Note: the PDK is modified. The flow below ran on IHP SG13G2 with a modified .lib file, in which the cells' delays, pin capacitances and power were randomly rescaled. The results are therefore not those of the original IHP SG13G2. The other PDK files (.lef, .gds, wire RC) are unchanged.

`src/rtl/key_pkg.sv`:
```
// +----------------------------------------------------------------------+
// | key_pkg: shared constants and helpers for the push-button front end   |
// | Revision: 1.0                                                         |
// +----------------------------------------------------------------------+
`default_nettype none

package key_pkg;

  localparam int CLK_HZ          = 50_000_000;
  localparam int DB_CYCLES_DEF   = 500_000;
  localparam int AUTO_CYCLES_DEF = 50_000_000;

  localparam int KEY_STEP = 0;
  localparam int KEY_MODE = 1;

  // Bits needed for a counter that runs 0..n-1 (at least one bit).
  function automatic int cnt_width(input int n);
    return (n < 2) ? 1 : $clog2(n);
  endfunction

endpackage

`default_nettype wire

```
`src/rtl/key_debounce.sv`:
```
// +----------------------------------------------------------------------+
// | key_debounce: 2-flop synchroniser, stability counter, press strobe    |
// | Revision: 1.0                                                         |
// +----------------------------------------------------------------------+
`default_nettype none

module key_debounce
  import key_pkg::*;
#(
  parameter int DB_CYCLES = DB_CYCLES_DEF
) (
  input  logic clk_i,
  input  logic rst_i,
  input  logic key_n_i,
  output logic level_o,
  output logic press_o
);

  localparam int             CW      = cnt_width(DB_CYCLES);
  localparam logic [CW-1:0]  DB_LAST = CW'(DB_CYCLES - 1);

  logic          sync1_q, sync2_q;
  logic          level_q, level_d;
  logic          press_q, press_d;
  logic [CW-1:0] cnt_q, cnt_d;

  always_comb begin
    level_d = level_q;
    press_d = 1'b0;
    cnt_d   = '0;
    if (sync2_q != level_q) begin
      if (cnt_q == DB_LAST) begin
        level_d = ~level_q;
        // Only the released->pressed transition produces a strobe.
        press_d = level_q;
      end else begin
        cnt_d = cnt_q + CW'(1);
      end
    end
  end

  always_ff @(posedge clk_i) begin
    if (rst_i) begin
      sync1_q <= 1'b1;
      sync2_q <= 1'b1;
      level_q <= 1'b1;
      press_q <= 1'b0;
      cnt_q   <= '0;
    end else begin
      sync1_q <= key_n_i;
      sync2_q <= sync1_q;
      level_q <= level_d;
      press_q <= press_d;
      cnt_q   <= cnt_d;
    end
  end

  assign level_o = level_q;
  assign press_o = press_q;

endmodule

`default_nettype wire

```
`src/rtl/key_step_counter.sv`:
```
// +----------------------------------------------------------------------+
// | key_step_counter: debounced manual/auto step counter for board input  |
// | Revision: 1.0                                                         |
// +----------------------------------------------------------------------+
`default_nettype none

module key_step_counter
  import key_pkg::*;
#(
  parameter int CNT_W       = 3,
  parameter int DB_CYCLES   = DB_CYCLES_DEF,
  parameter int AUTO_CYCLES = AUTO_CYCLES_DEF
) (
  input  logic             CLK,
  input  logic             RST,
  input  logic [1:0]       KEY_N,
  output logic [CNT_W-1:0] COUNT,
  output logic             STEP_PULSE,
  output logic             WRAP,
  output logic             AUTO_MODE
);

  localparam int            TW        = cnt_width(AUTO_CYCLES);
  localparam logic [TW-1:0] AUTO_LAST = TW'(AUTO_CYCLES - 1);

  logic [1:0]       press;
  logic [1:0]       level_unused;

  logic [CNT_W-1:0] count_q, count_d;
  logic             pulse_q, pulse_d;
  logic             wrap_q, wrap_d;
  logic             auto_q, auto_d;
  logic [TW-1:0]    timer_q, timer_d;
  logic             tick;
  logic             step;

  for (genvar k = 0; k < 2; k++) begin : g_key
    key_debounce #(
      .DB_CYCLES (DB_CYCLES)
    ) u_db (
      .clk_i   (CLK),
      .rst_i   (RST),
      .key_n_i (KEY_N[k]),
      .level_o (level_unused[k]),
      .press_o (press[k])
    );
  end

  always_comb begin
    tick    = auto_q && (timer_q == AUTO_LAST);
    // A manual press and an auto tick in the same cycle merge into one step.
    step    = press[KEY_STEP] | tick;
    auto_d  = auto_q ^ press[KEY_MODE];
    timer_d = '0;
    if (!press[KEY_MODE] && auto_q && !tick) begin
      timer_d = timer_q + TW'(1);
    end
    count_d = step ? count_q + CNT_W'(1) : count_q;
    pulse_d = step;
    wrap_d  = step && (count_q == '1);
  end

  always_ff @(posedge CLK) begin
    if (RST) begin
      count_q <= '0;
      pulse_q <= 1'b0;
      wrap_q  <= 1'b0;
      auto_q  <= 1'b0;
      timer_q <= '0;
    end else begin
      count_q <= count_d;
      pulse_q <= pulse_d;
      wrap_q  <= wrap_d;
      auto_q  <= auto_d;
      timer_q <= timer_d;
    end
  end

  assign COUNT      = count_q;
  assign STEP_PULSE = pulse_q;
  assign WRAP       = wrap_q;
  assign AUTO_MODE  = auto_q;

endmodule

`default_nettype wire

```
`config.mk`:
```
export PLATFORM = ihp-sg13g2
export DESIGN_NAME = key_step_counter
export DESIGN_NICKNAME = d
export VERILOG_FILES = /design/src/rtl/key_pkg.sv /design/src/rtl/key_debounce.sv /design/src/rtl/key_step_counter.sv
export SDC_FILE = /design/constraint.sdc
export NUM_CORES = 1
export LEC_CHECK = 0
export BUFFER_PORTS_ARGS = -buffer_cell sg13g2_buf_4
export CAP_MARGIN = 30
export CORE_MARGIN = 30
export CORE_UTILIZATION = 35
export CTS_BUF_LIST = sg13g2_buf_4
export DETAILED_ROUTE_END_ITERATION = 10
export LIB_FILES = /design/modified/sg13g2_stdcell_typ_1p20V_25C.lib
export RECOVER_POWER = 100
export SYNTH_ARGS = -nofsm -noshare
export SYNTH_HDL_FRONTEND = slang
export SYNTH_SLANG_ARGS = --single-unit
```
`constraint.sdc`:
```
create_clock -name CLK -period 0.8 [get_ports CLK]
set_clock_uncertainty 0.05 [all_clocks]
set_input_delay 0 -clock CLK [delete_from_list [all_inputs] [get_ports CLK]]
set_output_delay 0 -clock CLK [all_outputs]
set_load 0.02 [all_outputs]
```
`ihp-sg13g2_excerpts/config.mk`:
```
# Excerpt of ihp-sg13g2/config.mk
# A value set with ?= is a default, which the design's own settings replace.
export DONT_USE_CELLS += \
sg13g2_lgcp_1 \
sg13g2_sighold \
sg13g2_slgcp_1 \
sg13g2_dfrbp_2
export MIN_ROUTING_LAYER    ?= Metal2
export MAX_ROUTING_LAYER    ?= Metal5
```
`ihp-sg13g2_excerpts/tech.lef`:
```
# Excerpt of ihp-sg13g2/lef/sg13g2_tech.lef
LAYER Metal2
  TYPE ROUTING ;
  DIRECTION VERTICAL ;
  PITCH 0.48 ;
  WIDTH 0.20 ;
END Metal2
LAYER Metal3
  TYPE ROUTING ;
  DIRECTION HORIZONTAL ;
  PITCH 0.42 ;
  WIDTH 0.20 ;
END Metal3
LAYER Metal4
  TYPE ROUTING ;
  DIRECTION VERTICAL ;
  PITCH 0.48 ;
  WIDTH 0.20 ;
END Metal4
LAYER Metal5
  TYPE ROUTING ;
  DIRECTION HORIZONTAL ;
  PITCH 0.42 ;
  WIDTH 0.20 ;
END Metal5
# Excerpt of ihp-sg13g2/lef/sg13g2_stdcell.lef
SITE CoreSite
  CLASS CORE ;
  SIZE 0.48 BY 3.78 ;
END CoreSite
```
`ihp-sg13g2_excerpts/setRC.tcl`:
```
# Excerpt of ihp-sg13g2/setRC.tcl
# kohm/um and pF/um, for estimates until the routed wires are extracted.
set_layer_rc -layer Metal2 -resistance 2.53519E-03 -capacitance 1.69121E-04
set_layer_rc -layer Metal3 -resistance 1.54329E-03 -capacitance 1.82832E-04
set_layer_rc -layer Metal4 -resistance 6.31424E-04 -capacitance 1.66454E-04
set_layer_rc -layer Metal5 -resistance 6.84051E-04 -capacitance 8.57431E-05
set_wire_rc -signal -resistance 2.07259E-03 -capacitance 1.73072E-04
set_wire_rc -clock -resistance 2.48603E-03 -capacitance 1.44812E-04
```
`ihp-sg13g2_excerpts/modified/cells.lib`:
```
/* Modified .lib (not the original IHP SG13G2 values) */
/* Excerpt of the modified library that the flow read. Cells: for some kinds of gate, the type with
   the most instances after synthesis of the first run. It also covers part of the worst setup path
   after synthesis of the first run. Some of that path's arcs have their delay table, with only the
   index points near the path's slews and loads. Of an arc's conditions, only those that set its
   delay on the path are kept. The other tables are samples, cut to their first index points. Other
   cells, attributes and tables are omitted. */
/* /design/modified/sg13g2_stdcell_typ_1p20V_25C.lib (modified) */
library (sg13g2_stdcell_typ_1p20V_25C) {
  delay_model : table_lookup;
  capacitive_load_unit (1,pf);
  leakage_power_unit : "1pW";
  time_unit : "1ns";
  voltage_unit : "1V";
  nom_voltage : 1.2;
  power_lut_template (POWER_7x7ds1) {
    variable_1 : input_transition_time;
    variable_2 : total_output_net_capacitance;
  }
  lu_table_template (TIMING_DELAY_7x7ds1) {
    variable_1 : input_net_transition;
    variable_2 : total_output_net_capacitance;
  }
  power_lut_template (passive_POWER_7x1ds1) {
    variable_1 : input_transition_time;
  }
  cell (sg13g2_a21oi_1) {
    area : 9.072;
    cell_leakage_power : 81.2787;
    pin (Y) {
      direction : "output";
      function : "!((A1*A2)+B1)";
      timing () {
        related_pin : "A1";
        timing_sense : negative_unate;
        timing_type : combinational;
        cell_rise (TIMING_DELAY_7x7ds1) {
          index_1 ("0.0186, 0.0966");
          index_2 ("0.001, 0.0234, 0.039");
          values ( \
            "0.0422192, 0.160833, 0.241862", \
            "0.065383, 0.190046, 0.271457" \
          );
        }
      }
    }
    pin (A1) {
      direction : "input";
      capacitance : 0.00235086;
      rise_capacitance : 0.00232902;
      fall_capacitance : 0.0023727;
    }
    pin (A2) {
      direction : "input";
      capacitance : 0.0023786;
      rise_capacitance : 0.00241474;
      fall_capacitance : 0.00234246;
    }
    pin (B1) {
      direction : "input";
      capacitance : 0.00224507;
      rise_capacitance : 0.00230006;
      fall_capacitance : 0.00219008;
    }
  }
  cell (sg13g2_and2_1) {
    area : 9.072;
    cell_leakage_power : 188.526;
    pin (X) {
      direction : "output";
      function : "(A*B)";
      timing () {
        related_pin : "A";
        timing_sense : positive_unate;
        timing_type : combinational;
        cell_rise (TIMING_DELAY_7x7ds1) {
          index_1 ("0.0186, 0.0966");
          index_2 ("0.001, 0.0234, 0.039");
          values ( \
            "0.0616567, 0.125626, 0.16627", \
            "0.0915931, 0.156468, 0.197041" \
          );
        }
      }
    }
    pin (A) {
      direction : "input";
      capacitance : 0.00244086;
      rise_capacitance : 0.0024426;
      fall_capacitance : 0.00243911;
    }
    pin (B) {
      direction : "input";
      capacitance : 0.00243468;
      rise_capacitance : 0.00248592;
      fall_capacitance : 0.00238343;
    }
  }
  cell (sg13g2_buf_1) {
    area : 7.2576;
    cell_leakage_power : 104.801;
    pin (X) {
      direction : "output";
      function : "A";
      timing () {
        related_pin : "A";
        timing_sense : positive_unate;
        timing_type : combinational;
        cell_rise (TIMING_DELAY_7x7ds1) {
          index_1 ("0.0186, 0.0966, 0.174");
          index_2 ("0.001, 0.0234");
          values ( \
            "0.0313116, 0.0726485", \
            "0.0522738, 0.0940136", \
            "0.0653864, 0.107591" \
          );
        }
      }
    }
    pin (A) {
      direction : "input";
      capacitance : 0.00160701;
      rise_capacitance : 0.00162784;
      fall_capacitance : 0.00158618;
    }
  }
  cell (sg13g2_dfrbpq_1) {
    area : 48.9888;
    cell_leakage_power : 469.675;
    pin (Q) {
      direction : "output";
      function : "IQ";
      timing () {
        related_pin : "CLK";
        timing_sense : non_unate;
        timing_type : rising_edge;
        cell_rise (TIMING_DELAY_7x7ds1) {
          index_1 ("0.0186, 0.0966, 0.174");
          index_2 ("0.001, 0.0234");
          values ( \
            "0.0922241, 0.130718", \
            "0.114391, 0.153224", \
            "0.129536, 0.168297" \
          );
        }
      }
    }
    pin (CLK) {
      direction : "input";
      capacitance : 0.00210496;
      rise_capacitance : 0.00225671;
      fall_capacitance : 0.00192791;
      internal_power () {
        rise_power (passive_POWER_7x1ds1) {
          index_1 ("0.0186, 0.0966");
          values ( \
            "0.0186691, 0.0180162" \
          );
        }
      }
    }
    pin (D) {
      direction : "input";
      capacitance : 0.00107891;
      rise_capacitance : 0.00107124;
      fall_capacitance : 0.00108659;
    }
    pin (RESET_B) {
      direction : "input";
      capacitance : 0.00386586;
      rise_capacitance : 0.00387341;
      fall_capacitance : 0.00385957;
    }
    ff (IQ,IQN) {
      clear : "RESET_B'";
      clocked_on : "CLK";
      next_state : "D";
    }
  }
  cell (sg13g2_inv_1) {
    area : 5.4432;
    cell_leakage_power : 51.6626;
    pin (Y) {
      direction : "output";
      function : "!(A)";
      timing () {
        related_pin : "A";
        timing_sense : negative_unate;
        timing_type : combinational;
        cell_rise (TIMING_DELAY_7x7ds1) {
          index_1 ("0.0186, 0.0966, 0.174");
          index_2 ("0.001, 0.0234");
          values ( \
            "0.0166574, 0.0687665", \
            "0.0322651, 0.103177", \
            "0.040062, 0.130434" \
          );
        }
      }
    }
    pin (A) {
      direction : "input";
      capacitance : 0.00263805;
      rise_capacitance : 0.00268566;
      fall_capacitance : 0.00259045;
    }
  }
  cell (sg13g2_mux2_1) {
    area : 18.144;
    cell_leakage_power : 369.509;
    pin (X) {
      direction : "output";
      function : "(!S*A0)+(S*A1)";
      timing () {
        related_pin : "S";
        timing_sense : positive_unate;
        timing_type : combinational;
        when : "(!A0 * A1)";
        cell_fall (TIMING_DELAY_7x7ds1) {
          index_1 ("0.0966, 0.174, 0.3294");
          index_2 ("0.001, 0.0234");
          values ( \
            "0.0943296, 0.139278", \
            "0.109268, 0.15513", \
            "0.132206, 0.180368" \
          );
        }
      }
    }
    pin (A0) {
      direction : "input";
      capacitance : 0.00205761;
      rise_capacitance : 0.00208903;
      fall_capacitance : 0.00202618;
    }
    pin (A1) {
      direction : "input";
      capacitance : 0.00213461;
      rise_capacitance : 0.00216591;
      fall_capacitance : 0.00210332;
    }
    pin (S) {
      direction : "input";
      capacitance : 0.00373723;
      rise_capacitance : 0.00377148;
      fall_capacitance : 0.00370298;
    }
  }
  cell (sg13g2_nand3_1) {
    area : 9.072;
    cell_leakage_power : 128.162;
    pin (Y) {
      direction : "output";
      function : "!(A*B*C)";
    }
    pin (A) {
      direction : "input";
      capacitance : 0.00221742;
      rise_capacitance : 0.00224512;
      fall_capacitance : 0.00218973;
    }
    pin (B) {
      direction : "input";
      capacitance : 0.00231731;
      rise_capacitance : 0.00239848;
      fall_capacitance : 0.00223613;
    }
    pin (C) {
      direction : "input";
      capacitance : 0.00229396;
      rise_capacitance : 0.00238719;
      fall_capacitance : 0.00220073;
    }
  }
  cell (sg13g2_nand4_1) {
    area : 10.8864;
    pin (Y) {
      direction : "output";
      function : "!(A*B*C*D)";
      timing () {
        related_pin : "C";
        timing_sense : negative_unate;
        timing_type : combinational;
        cell_fall (TIMING_DELAY_7x7ds1) {
          index_1 ("0.0186, 0.0966");
          index_2 ("0.001, 0.0234, 0.039");
          values ( \
            "0.0514733, 0.167124, 0.246754", \
            "0.068146, 0.186616, 0.266517" \
          );
        }
      }
      timing () {
        related_pin : "D";
        timing_sense : negative_unate;
        timing_type : combinational;
        cell_fall (TIMING_DELAY_7x7ds1) {
          index_1 ("0.0186, 0.0966, 0.174");
          index_2 ("0.001, 0.0234, 0.039");
          values ( \
            "0.0539216, 0.169579, 0.249235", \
            "0.0707161, 0.18849, 0.268382", \
            "0.082225, 0.203733, 0.283975" \
          );
        }
      }
    }
    pin (A) {
      direction : "input";
      capacitance : 0.00221069;
      rise_capacitance : 0.0022349;
      fall_capacitance : 0.00218648;
    }
    pin (B) {
      direction : "input";
      capacitance : 0.00231796;
      rise_capacitance : 0.00239237;
      fall_capacitance : 0.00224354;
    }
    pin (C) {
      direction : "input";
      capacitance : 0.00233238;
      rise_capacitance : 0.00241658;
      fall_capacitance : 0.00224818;
    }
    pin (D) {
      direction : "input";
      capacitance : 0.00230949;
      rise_capacitance : 0.00240338;
      fall_capacitance : 0.00221561;
    }
  }
  cell (sg13g2_nor2_1) {
    area : 7.2576;
    cell_leakage_power : 114.434;
    pin (Y) {
      direction : "output";
      function : "!(A+B)";
      internal_power () {
        related_pin : "B";
        rise_power (POWER_7x7ds1) {
          index_1 ("0.0186, 0.0966");
          index_2 ("0.001, 0.0234, 0.039");
          values ( \
            "0.00264085, 0.00313479, 0.00313775", \
            "0.00254223, 0.00283533, 0.00287733" \
          );
        }
      }
    }
    pin (A) {
      direction : "input";
      capacitance : 0.00228051;
      rise_capacitance : 0.00225914;
      fall_capacitance : 0.00230189;
    }
    pin (B) {
      direction : "input";
      capacitance : 0.00218929;
      rise_capacitance : 0.00224458;
      fall_capacitance : 0.00213401;
    }
  }
  cell (sg13g2_nor4_1) {
    area : 10.8864;
    pin (Y) {
      direction : "output";
      function : "!(A+B+C+D)";
      timing () {
        related_pin : "B";
        timing_sense : negative_unate;
        timing_type : combinational;
        cell_rise (TIMING_DELAY_7x7ds1) {
          index_1 ("0.0966, 0.174");
          index_2 ("0.001, 0.0234");
          values ( \
            "0.0789003, 0.234382", \
            "0.0886211, 0.246564" \
          );
        }
      }
    }
    pin (A) {
      direction : "input";
      capacitance : 0.00224006;
      rise_capacitance : 0.0022143;
      fall_capacitance : 0.00226582;
    }
    pin (B) {
      direction : "input";
      capacitance : 0.00225225;
      rise_capacitance : 0.0022454;
      fall_capacitance : 0.00225909;
    }
    pin (C) {
      direction : "input";
      capacitance : 0.00222925;
      rise_capacitance : 0.00223963;
      fall_capacitance : 0.00221886;
    }
    pin (D) {
      direction : "input";
      capacitance : 0.00212444;
      rise_capacitance : 0.00219334;
      fall_capacitance : 0.00205555;
    }
  }
  cell (sg13g2_o21ai_1) {
    area : 9.072;
    cell_leakage_power : 144.37;
    pin (Y) {
      direction : "output";
      function : "!((A1+A2)*B1)";
      timing () {
        related_pin : "A1";
        timing_sense : negative_unate;
        timing_type : combinational;
        cell_rise (TIMING_DELAY_7x7ds1) {
          index_1 ("0.0186, 0.0966");
          index_2 ("0.001, 0.0234, 0.039");
          values ( \
            "0.0661731, 0.221391, 0.327674", \
            "0.0943948, 0.253472, 0.360035" \
          );
        }
      }
    }
    pin (A1) {
      direction : "input";
      capacitance : 0.00229265;
      rise_capacitance : 0.00235564;
      fall_capacitance : 0.00222967;
    }
    pin (A2) {
      direction : "input";
      capacitance : 0.00227161;
      rise_capacitance : 0.00239873;
      fall_capacitance : 0.00214449;
    }
    pin (B1) {
      direction : "input";
      capacitance : 0.00218255;
      rise_capacitance : 0.00224374;
      fall_capacitance : 0.00212136;
    }
  }
  cell (sg13g2_or2_1) {
    area : 9.072;
    cell_leakage_power : 89.6181;
    pin (X) {
      direction : "output";
      function : "(A+B)";
    }
    pin (A) {
      direction : "input";
      capacitance : 0.00212313;
      rise_capacitance : 0.002115;
      fall_capacitance : 0.00213124;
    }
    pin (B) {
      direction : "input";
      capacitance : 0.00197552;
      rise_capacitance : 0.00202011;
      fall_capacitance : 0.00193093;
    }
  }
  cell (sg13g2_or4_1) {
    area : 14.5152;
    pin (X) {
      direction : "output";
      function : "(A+B+C+D)";
      timing () {
        related_pin : "A";
        timing_sense : positive_unate;
        timing_type : combinational;
        cell_fall (TIMING_DELAY_7x7ds1) {
          index_1 ("0.0186, 0.0966");
          index_2 ("0.001, 0.0234");
          values ( \
            "0.141607, 0.207702", \
            "0.161508, 0.227587" \
          );
        }
      }
    }
    pin (A) {
      direction : "input";
      capacitance : 0.00222555;
      rise_capacitance : 0.00223688;
      fall_capacitance : 0.00221422;
    }
    pin (B) {
      direction : "input";
      capacitance : 0.00214755;
      rise_capacitance : 0.00217774;
      fall_capacitance : 0.00211737;
    }
    pin (C) {
      direction : "input";
      capacitance : 0.00211938;
      rise_capacitance : 0.00216322;
      fall_capacitance : 0.00207554;
    }
    pin (D) {
      direction : "input";
      capacitance : 0.00204877;
      rise_capacitance : 0.00213845;
      fall_capacitance : 0.00195909;
    }
  }
  cell (sg13g2_tiehi) {
    area : 7.2576;
    cell_leakage_power : 55.7435;
    pin (L_HI) {
      direction : "output";
      function : "1";
    }
  }
  cell (sg13g2_xor2_1) {
    area : 14.5152;
    cell_leakage_power : 129.372;
    pin (X) {
      direction : "output";
      function : "(A^B)";
      timing () {
        related_pin : "A";
        timing_sense : non_unate;
        timing_type : combinational;
        cell_rise (TIMING_DELAY_7x7ds1) {
          index_1 ("0.0186, 0.0966, 0.174");
          index_2 ("0.001, 0.0234, 0.039");
          values ( \
            "0.0328867, 0.106774, 0.157378", \
            "0.0489102, 0.12531, 0.176079", \
            "0.058716, 0.140913, 0.192107" \
          );
        }
      }
      internal_power () {
        related_pin : "B";
        rise_power (POWER_7x7ds1) {
          index_1 ("0.0186, 0.0966, 0.174");
          index_2 ("0.001, 0.0234");
          values ( \
            "0.00786684, 0.00740331", \
            "0.00709535, 0.0070339", \
            "0.00692304, 0.00694649" \
          );
        }
      }
    }
    pin (A) {
      direction : "input";
      capacitance : 0.00436641;
      rise_capacitance : 0.00441837;
      fall_capacitance : 0.00431443;
    }
    pin (B) {
      direction : "input";
      capacitance : 0.00390306;
      rise_capacitance : 0.00396475;
      fall_capacitance : 0.00384138;
    }
  }
}
```
Results with the modified .lib:
---- Cells and area after synthesis of the first run, for the excerpt's cell types ----
instances and area
  cell                          count  area (sq um)
  dfrbpq_1                      78     3821.1
  nor2_1                        71     515.3
  xor2_1                        39     566.1
  nand3_1                       28     254.0
  nand4_1                       19     206.8
  nor4_1                        19     206.8
  inv_1                         19     103.4
  buf_1                         14     101.6
  and2_1                        4      36.3
  or2_1                         4      36.3
  mux2_1                        2      36.3
  a21oi_1                       2      18.1
  or4_1                         1      14.5
  o21ai_1                       1      9.1
  tiehi                         1      7.3
  types not in the excerpt (9)  77     820.1
  all cells                     379    6753.2

---- Worst setup path after synthesis of the first run, arc by arc ----
Ideal clock, no wire load.
start of the path
  path kind ............................... reg-to-reg
  clock arrival at the launching flip-flop .. 0.0000 ns
arcs
  cell      timing arc  edges         slew at the input (ns)  fanout  load capacitance (pF)  cell delay (ns)
  dfrbpq_1  CLK -> Q    rise -> rise  0.0000                  3       0.0092                 0.1010
  nand4_1   C -> Y      rise -> fall  0.0287                  4       0.0107                 0.1037
  nor4_1    B -> Y      fall -> rise  0.0995                  1       0.0024                 0.0890
  nand4_1   D -> Y      rise -> fall  0.0622                  5       0.0130                 0.1259
  mux2_1    S -> X      fall -> fall  0.1162                  1       0.0022                 0.1006
  or4_1     A -> X      fall -> fall  0.0224                  1       0.0011                 0.1428
at the end point
  arrival ................................. 0.6630 ns
  data required time ...................... 0.6790 ns
  path slack .............................. 0.0160 ns

Results with the modified .lib:
==> key figures, run 1 <==
CTS
  – CTS tree: built
  – CTS clk-pin slew, worst paths: approximately 0.02 ns
  – H-tree depth: 4
  – Skew-Pair Late Insertion Delay: around 0.15 ns
  – CTS max path bufs: 2
  – Total CTS buffers: 17
  – CTS Root Cell: buf_4
  – Clock sinks: 78

Layout
  – Design area: around 0.0079 mm2
  – N_diodes: 0
  – Most frequent cells in the layout: dfrbpq_1, tiehi, nor2_1, xor2_1, buf_1
  – Nets: about 510
  – Final Core Density: 0.421
  – Layout fillers: about 1,200
  – Proportion of layout cells with a drive suffix above 1: 0.0588
  – P&R area growth vs syn: 17.1%

Floorplanning
  – CORE AREA: between 0.015 and 0.02 mm2
  – Die height: 199 um
  – # IOs: 10
  – Starting Density: 0.359
  – Row count: 36
  – Die X: 199 um
  – Tap Count: 0
  – Die area: 0.0396 mm2

STA
  – Part of the cycle the worst path needs: 0.939
  – Max-fanout violation count: 1
  – Fmax: between 1000 and 1500 MHz
  – Setup Viol. Count Final: 0
  – Slew headroom: 0.931
  – Min cycle time layout: between 0.7 and 0.8 ns
  – Fin. Hold Viols: 0
  – Final-report max-slew violation count: 0
  – RSZ-0062 raised after global routing: true
  – Measured slew at the worst slew-check pin: 0.173 ns
  – Fin worst setup slack: 0.0491 ns
  – Hold WS: 0.101 ns

Global route
  – First-pass GRT wire length: 15,100 um
  – Total gr overflow: 0
  – Largest net degree at the start of global routing: 17
  – GRT Util Overall: 0.0326
  – Vias in the first global route: roughly 2,700
  – Initial antenna violation count: 0

Logic synthesis
  – Mapped cell area: 0.00675 mm2
  – Syn avg cell area: between 15 and 20 um2
  – Unique masters post-synth: 24
  – Syn. warnings: 1
  – Post-synthesis register bit count: around 80
  – Sequential area share after synthesis: 0.566
  – Syn Inst Count: 379

Power and ir drop
  – Max IR drop VDD: around 0.013 V
  – Leak: between 600 and 700 nW
  – Pwr Density: 1380 mW/mm2
  – Total Power: about 11 mW

Routing
  – Drt total wl: roughly 9100 um
  – 1st-iter DRT viols: roughly 120
  – Post-route ant nets: 0
  – WL/cell: between 15 and 20 um
  – Residual DRC count: 0
  – Pre-antenna DRT Iters: 4
  – Routed vias: roughly 2,600
  – Avg Vias per Cell: roughly 5.2

Setup path
  – Arr. time, crit path: slightly below 0.8 ns
  – Crit path capture type: flip-flop
  – Req. time, crit path: a little over 0.8 ns
  – Critical path class: flip-flop to flip-flop
  – Startpoint types: flip-flop
  – Worst-path maximum fanout: 4

Status
  – Failing checks: fanout limit
  – Outcome: finished with violations

Hold path
  – Hold Crit Class: flip-flop to flip-flop

Place
  – Post-DP HPWL: roughly 6700 um
  – RD Place Congestion: 0.458
  – Port bufs: 9
  – DP Worst Slack: between 0.001 and 0.0015 ns
  – DP Area: about 0.0075 mm2

Run
  – Maxcap violations: 0
synthesized netlist by cell type (all sizes together):
cell type | n | area (um2)
o21ai | 1 | 9.07
or3 | 1 | 12.7
or4 | 1 | 14.5
nor3 | 14 | 127
buf | 14 | 102
nand2 | 25 | 181
and3 | 2 | 25.4
nor4 | 19 | 207
nor2b | 5 | 45.4
a21oi | 2 | 18.1
nand3b | 1 | 12.7
nor2 | 71 | 515
xor2 | 39 | 566
and2 | 4 | 36.3
xnor2 | 25 | 363
nand2b | 1 | 9.07
inv | 19 | 103
nand4 | 19 | 207
tiehi | 1 | 7.26
dfrbpq | 78 | 3820
and4 | 3 | 43.5
or2 | 4 | 36.3
mux2 | 2 | 36.3
nand3 | 28 | 254
stage by stage:
| stage | TNS (ns) | std cells |
|---|---|---|
| 2_1_floorplan | 0 | 456 |
| 3_3_place_gp | 0 | 479 |
| 3_5_place_dp | 0 | 479 |
| 4_1_cts | 0 | 501 |
| 5_1_grt | -0.0651 | 510 |
| 6_report | 0 | 510 |
logic make-up after synthesis:
family | count (synthesis) | share of synthesized area
compound gates | 3 | 0.00403
flops | 78 | 0.566
buf+inv | 33 | 0.0304
other cells | 1 | 0.00107
xor+xnor | 64 | 0.138
mux | 2 | 0.00537
simple gates | 198 | 0.256
timing repair:
action	in CTS	in global routing
setup endpoints to repair	1	62
resized for setup	1	6
hold buffers	3	0
pin swaps	0	9
setup buffers	0	9
endpoints found under the hold margin	17	0
gates cloned	0	0
sequential cells by signal, summed over array words and instances, names as in the netlist:
register	flops
STEP_PULSE	1
WRAP	1
g_key.u_db.level_o	2
g_key.u_db.cnt_q	38
g_key.u_db.sync2_q	2
AUTO_MODE	1
COUNT	3
g_key.u_db.sync1_q	2
g_key.u_db.press_o	2
timer_q	26
routing by layer:
metal | GRT usage | vias to the layer above | wire, um
Metal5 | 0 | - | 0
Metal4 | 0 | 0 | 145
Metal3 | 0.0508 | 31 | 3700
Metal2 | 0.0828 | 1098 | 5200
Metal1 | - | 1513 | -
path summary, 6_finish.rpt:
| kind | from | end | slack [ns] | depth (start not counted) |
|---|---|---|---|---|
| max | timer_q[4] | WRAP | 0.05 | 6 |
| min | g_key[1].u_db.sync2_q | g_key[1].u_db.press_o | 0.10 | 1 |
| max reg2reg | timer_q[4] | WRAP | 0.05 | 6 |
| min reg2reg | g_key[1].u_db.sync2_q | g_key[1].u_db.press_o | 0.10 | 1 |
final cells by class:
class	count	area (um2)	share of cell area
Multi-Input combinational cell	267	2750	0.348
Timing Repair Buffer	49	410	0.0518
Clock buffer	17	247	0.0312
Inverter	19	103	0.0131
Tie cell	78	566	0.0716
Sequential cell	78	3820	0.483
Clock inverter	2	10.9	0.00138
power by group:
group,switching [mW],internal (mW),total (mW)
logic,0.0612,0.0455,0.107
registers,0.00757,8.91,8.92
clock network,0.694,1.20,1.90
worst max-delay path, stage by stage, from the launching register on:
cell and delay, ns:
dfrbpq_1 0.12, nand3_1 0.10, nor4_2 0.08, nand4_1 0.09, buf_1 0.06, a21oi_2 0.07, and3_1 0.12
Note: power is estimated with default switching activity, not from simulation.
==> inputs of run 2 (changes only) <==
CORE_MARGIN = unset   (was 30)
Results with the modified .lib:
==> run 2 against run 1 <==
The flow still finishes with violations (fanout limit). Non-clock buffer count shrank 2. Via count increased by 1.6%. Worst setup slack worse by 0.0016 ns. Routed wire length is 0.42% lower. Maximum frequency fell by 0.22%. Utilization shrank 0.087 points. Final cell count down 0.39%. Die area fell by 24%. Critical path type unchanged. Critical endpoint is now COUNT[2]. First-iteration DRC count rose by 10%. Highest routed layer unchanged. Register-to-register slack about the same.
==> key figures, run 2 (same netlist as run 1, synthesis figures left out) <==
Power and ir drop
  – Pwr Density: 1390 mW/mm2
  – Switching part of the total: 0.0725
  – Leak: between 600 and 700 nW
  – Psw: approximately 0.79 mW
  – Clk pwr share: 0.176
  – Max IR drop VDD: 0.00999 V
  – Combinational fraction of design power: 0.010
  – Internal: 10.2 mW
  – Seq pwr share: 0.814

Routing
  – Drt total wl: ~9000 um
  – Wl on Metal2: ~5000 um
  – Post-route ant nets: 0
  – Residual DRC count: 0
  – Pre-antenna DRT Iters: 4
  – Avg Vias per Cell: 5.28
  – Routed vias: about 2,700
  – WL/cell: 17.7 um
  – Metal3 routed WL: 3780 um
  – Metal4 routed WL: 222 um
  – 1st-iter DRT viols: 137

CTS
  – Skew-Pair Late Insertion Delay: around 0.15 ns
  – CTS max path bufs: 2
  – CTS tree: built
  – H-tree depth: 4
  – CTS clk-pin slew, worst paths: ~0.030 ns
  – Clock sinks: between 70 and 80
  – CTS Root Cell: buf_4
  – Total CTS buffers: 17

Setup path
  – CP max stage delay: about 0.14 ns
  – Critical path class: flip-flop to flip-flop
  – Startpoint types: flip-flop
  – Crit path capture type: flip-flop
  – Req. time, crit path: 0.83 ns
  – Worst-path maximum fanout: 4
  – Critical Path Slowest Stage Cell: or4_1
  – Crit-path cells: nand4_1 > nor4_1 > nand4_1 > buf_2 > mux2_1 > or4_1
  – Crit-path most repeated cell: nand4_1
  – Arr. time, crit path: a little under 0.8 ns

Status
  – Failing checks: fanout limit
  – Outcome: finished with violations

Layout
  – Max reg flops: 38
  – Proportion of layout cells with a drive suffix above 1: 0.0571
  – N_diodes: 0
  – Largest Register: g_key.u_db.cnt_q
  – Layout fillers: roughly 1,200
  – Nets: roughly 510
  – Area taken by multi-input logic gates: around 0.0028 mm2
  – Non-Filler Instances: between 500 and 600
  – P&R area growth vs syn: 16.9%
  – Storage element area: about 0.0038 mm2
  – Most frequent cells in the layout: dfrbpq_1, tiehi, nor2_1, xor2_1, buf_1

STA
  – Measured slew at the worst slew-check pin: 0.167 ns
  – Final-report max-slew violation count: 0
  – RSZ-0062 raised after global routing: false
  – Slew headroom: 0.933
  – Min cycle time layout: 0.753 ns
  – Fmax: 1330 MHz
  – Part of the cycle the worst path needs: 0.941
  – Max-fanout violation count: 1
  – Fin. Hold Viols: 0
  – Fin worst setup slack: 0.0474 ns
  – Setup Viol. Count Final: 0

Place
  – Post-DP HPWL: ~6600 um
  – RD Place Congestion: between 0.4 and 0.5
  – DP Cell Count: between 400 and 500
  – Port bufs: 9
  – DP Worst Slack: -0.0189 ns

Floorplanning
  – CORE AREA: roughly 0.019 mm2
  – Die area: between 0.03 and 0.04 mm2
  – Tap Count: 0
  – # IOs: 10
  – Row count: 36
  – Die X: around 170 um
  – Die height: between 150 and 200 um
  – Starting Density: 0.359

Global route
  – GRT Util Overall: 0.0432
  – Total gr overflow: 0
  – Initial antenna violation count: 0
  – First-pass GRT wire length: between 15,000 and 20,000 um
  – Vias in the first global route: 2,777
  – Largest net degree at the start of global routing: 17

Hold path
  – Hold Crit Class: flip-flop to flip-flop

Run
  – Maxcap violations: 0
-- run 2: metal layers --
metal   share of wire  vias up  GRT usage
Metal5              0        -          0
Metal1              -     1511          -
Metal2           0.56     1131      0.112
Metal3           0.42       41     0.0660
Metal4          0.025        0          0
-- run 2: area by class of cell --
type / instances / area share
flip-flops and latches: 78 / 0.484
multi-input cells: 267 / 0.349
inverters: 19 / 0.0131
repair buffers: 47 / 0.0499
tie cells: 78 / 0.0717
clock inverters: 2 / 0.00138
clock buffers: 17 / 0.0313
-- run 2: through the flow --
| stage | hold WS [ns] | utilization | cell area, um2 | total power [mW] | TNS [ns] |
|---|---|---|---|---|---|
| final | 0.107 | 0.420 | 7890 | 11.0 | 0 |
| after global routing | 0.115 | 0.420 | 7890 | 11.2 | 0 |
| after CTS | 0.111 | 0.419 | 7890 | 11.0 | 0 |
| after detailed placement | 0.0498 | 0.403 | 7580 | 9.08 | -0.0311 |
| after global placement | 0.0467 | 0.403 | 7580 | 9.07 | 0 |
| after floorplan | 0.0182 | - | 7310 | 9.04 | 0 |
-- run 2: worst max-delay path, delay by kind of cell (launching register included) --
kind / cells / cell delay [ns]
flops: 1 / 0.12
buf+inv: 1 / 0.06
mux: 1 / 0.08
simple gates: 4 / 0.37
-- run 2: timing repair --
action                     CTS  global route
setup buffers                0             3
setup endpoints to repair    2            53
hold buffers                 3             0
resized for setup            1             8
pin swaps                    1             1
hold endpoints to repair    10             0
-- run 2: final timing paths --
check                     endpoint                  start  cells after the start  slack (ns)
min          g_key[0].u_db.press_o  g_key[0].u_db.sync2_q                      1        0.11
max                       COUNT[2]             timer_q[1]                      6        0.05
min reg2reg  g_key[0].u_db.press_o  g_key[0].u_db.sync2_q                      1        0.11
max reg2reg               COUNT[2]             timer_q[1]                      6        0.05
-- run 2: power groups by stage --
stage	clock network (mW)	logic, mW	registers (mW)
global placement	0	0.0949	8.98
CTS	1.99	0.110	8.91
floorplan	0	0.0620	8.98
detailed placement	0	0.0967	8.98
global route	2.14	0.123	8.91
finish	1.93	0.106	8.92
==> inputs of run 3 (changes only) <==
CORE_UTILIZATION = 56   (was 35)
PLACE_DENSITY = 0.79   (was unset)
Results with the modified .lib:
==> run 3 against run 2 <==
Via count up 1.4%. Register-to-register slack about the same. The run still ends with fanout limit unresolved. Routed wire length down 0.69%. Die area down 31%. Sequential cell count unchanged. Clock-buffer cell count unchanged. Final cell count up 0.39%. Global-route usage up 2.0 points. Design area up 0.39%. First-iteration DRC count down 7.3%.
==> key figures, run 3 (same netlist as run 1, synthesis figures left out) <==
Status
  – Outcome: finished with violations
  – Failing checks: fanout limit

STA
  – Final-report max-slew violation count: 0
  – Measured slew at the worst slew-check pin: 0.119 ns
  – Hold WS: ~0.10 ns
  – Setup Viol. Count Final: 0
  – Min cycle time layout: approximately 0.74 ns
  – Part of the cycle the worst path needs: 0.924
  – Max-fanout violation count: 1
  – Fin. Hold Viols: 0
  – Slew headroom: 0.953
  – Fin worst setup slack: 0.0607 ns
  – Fmax: 1350 MHz

Routing
  – Avg Vias per Cell: roughly 5.3
  – Drt total wl: 8950 um
  – 1st-iter DRT viols: between 100 and 150
  – Metal4 routed WL: around 300 um
  – WL/cell: roughly 18 um
  – Metal3 routed WL: approximately 3600 um
  – Residual DRC count: 0
  – Pre-antenna DRT Iters: 4
  – Post-route ant nets: 0
  – Routed vias: 2,720
  – Wl on Metal2: 5070 um

Floorplanning
  – Die area: between 0.02 and 0.025 mm2
  – Die height: 145 um
  – Row count: 28
  – CORE AREA: ~0.012 mm2
  – Starting Density: 0.583
  – # IOs: 10
  – Die X: 145 um
  – Tap Count: 0

Place
  – Port bufs: 9
  – DP Worst Slack: -0.00577 ns
  – RD Place Congestion: 0.470
  – Post-DP HPWL: roughly 6600 um

CTS
  – CTS Root Cell: buf_4
  – CTS clk-pin slew, worst paths: approximately 0.020 ns
  – CTS max path bufs: 2
  – Skew-Pair Late Insertion Delay: about 0.15 ns
  – H-tree depth: 4
  – Total CTS buffers: 17
  – CTS tree: built
  – Clock sinks: 78

Layout
  – Layout fillers: roughly 560
  – Most common cell after layout, fill and taps aside: tiehi
  – P&R area growth vs syn: 17.4%
  – Nets: 514
  – N_diodes: 0
  – Max reg flops: 38
  – Proportion of layout cells with a drive suffix above 1: 0.0667
  – Most frequent cells in the layout: tiehi, dfrbpq_1, nor2_1, xor2_1, buf_1
  – Largest Register: g_key.u_db.cnt_q

Global route
  – Initial antenna violation count: 0
  – First-pass GRT wire length: roughly 16,000 um
  – Total gr overflow: 0
  – Vias in the first global route: approximately 2,800
  – Largest net degree at the start of global routing: 17
  – GRT Util Overall: 0.0629

Setup path
  – Req. time, crit path: ~0.83 ns
  – Cell depth of the worst flop-to-flop path: 7
  – Arr. time, crit path: about 0.77 ns
  – Critical path class: flip-flop to flip-flop
  – R2R Path Start: g_key[0].u_db.cnt_q[0]
  – Setup slack, reg-to-reg: approximately 0.061 ns
  – Reg2Reg Capture Point: g_key[0].u_db.cnt_q[17]
  – Crit path capture type: flip-flop
  – Startpoint types: flip-flop
  – Worst-path maximum fanout: 8

Hold path
  – Min-Delay Startpoint: g_key[0].u_db.sync2_q
  – WHS Path Cells: 1
  – Worst Hold Endpoint: g_key[0].u_db.press_o
  – Hold Crit Class: flip-flop to flip-flop

Power and ir drop
  – Total Power: ~11 mW
  – Max IR drop VDD: slightly above 0.02 V
  – Leak: around 250 nW
  – Pwr Density: 1380 mW/mm2

Run
  – Maxcap violations: 0
-- run 3: cell types whose count changed in the layout (fill, tap and decap cells not counted), sizes merged --
cell / previous run / this run
buf: 61 / 63
-- run 3: layout make-up --
class / instances / area, um2 / area share
Sequential cell: 78 / 3820 / 0.483
Multi-Input combinational cell: 267 / 2750 / 0.347
Tie cell: 78 / 566 / 0.0714
Timing Repair Buffer: 49 / 425 / 0.0536
Clock buffer: 17 / 247 / 0.0311
Inverter: 19 / 103 / 0.0130
Clock inverter: 2 / 10.9 / 0.00137
-- run 3: through the flow --
step / area, um2 / instances / TNS (ns) / util
global route: 7930 / 510 / -0.0133 / 0.684
CTS: 7870 / 503 / 0 / 0.679
global placement: 7550 / 480 / 0 / 0.652
finish: 7930 / 510 / 0 / 0.684
floorplan: 7310 / 456 / 0 / -
detailed placement: 7550 / 480 / -0.0167 / 0.652
-- run 3: how the worst max path moves through the flow --
| stage | startpoint | endpoint | slack, ns | cells after the start |
|---|---|---|---|---|
| 2_1_floorplan | timer_q[2] | COUNT[2] | 0.02 | 5 |
| 5_1_grt | g_key[1].u_db.cnt_q[1] | g_key[1].u_db.level_o | -0.005 | 6 |
| 3_3_place_gp | timer_q[2] | WRAP | 0.02 | 5 |
| 4_1_cts | timer_q[2] | timer_q[15] | 0.02 | 7 |
| 3_5_place_dp | timer_q[1] | WRAP | -0.006 | 5 |
| 6_report | g_key[0].u_db.cnt_q[0] | g_key[0].u_db.cnt_q[17] | 0.06 | 7 |
-- run 3: critical path, cell delays in order (launching register included) --
cell,delay (ns)
dfrbpq_1,0.13
nand4_1,0.05
buf_2,0.06
nor2_1,0.04
and4_1,0.17
or3_1,0.07
buf_2,0.08
nor2_1,0.03
-- run 3: repair_timing --
action / in CTS / in global routing
gates cloned: 0 / 0
setup buffers: 1 / 7
gates resized for setup: 0 / 14
pin swaps: 1 / 6
endpoints found under the setup margin: 16 / 58
endpoints found under the hold margin: 13 / 0
hold buffers: 3 / 0
-- run 3: per-layer routing --
metal	global-route usage	vias up	share of wire
Metal5	0	-	0
Metal4	0	0	0.035
Metal3	0.0897	67	0.40
Metal2	0.172	1149	0.57
Metal1	-	1504	-
-- run 3: power breakdown --
| group | total [mW] | internal [mW] | switching, mW |
|---|---|---|---|
| Combinational | 0.110 | 0.0465 | 0.0631 |
| Clock | 1.87 | 1.20 | 0.668 |
| Sequential | 8.92 | 8.91 | 0.00784 |
| Total | 10.9 | 10.2 | 0.739 |
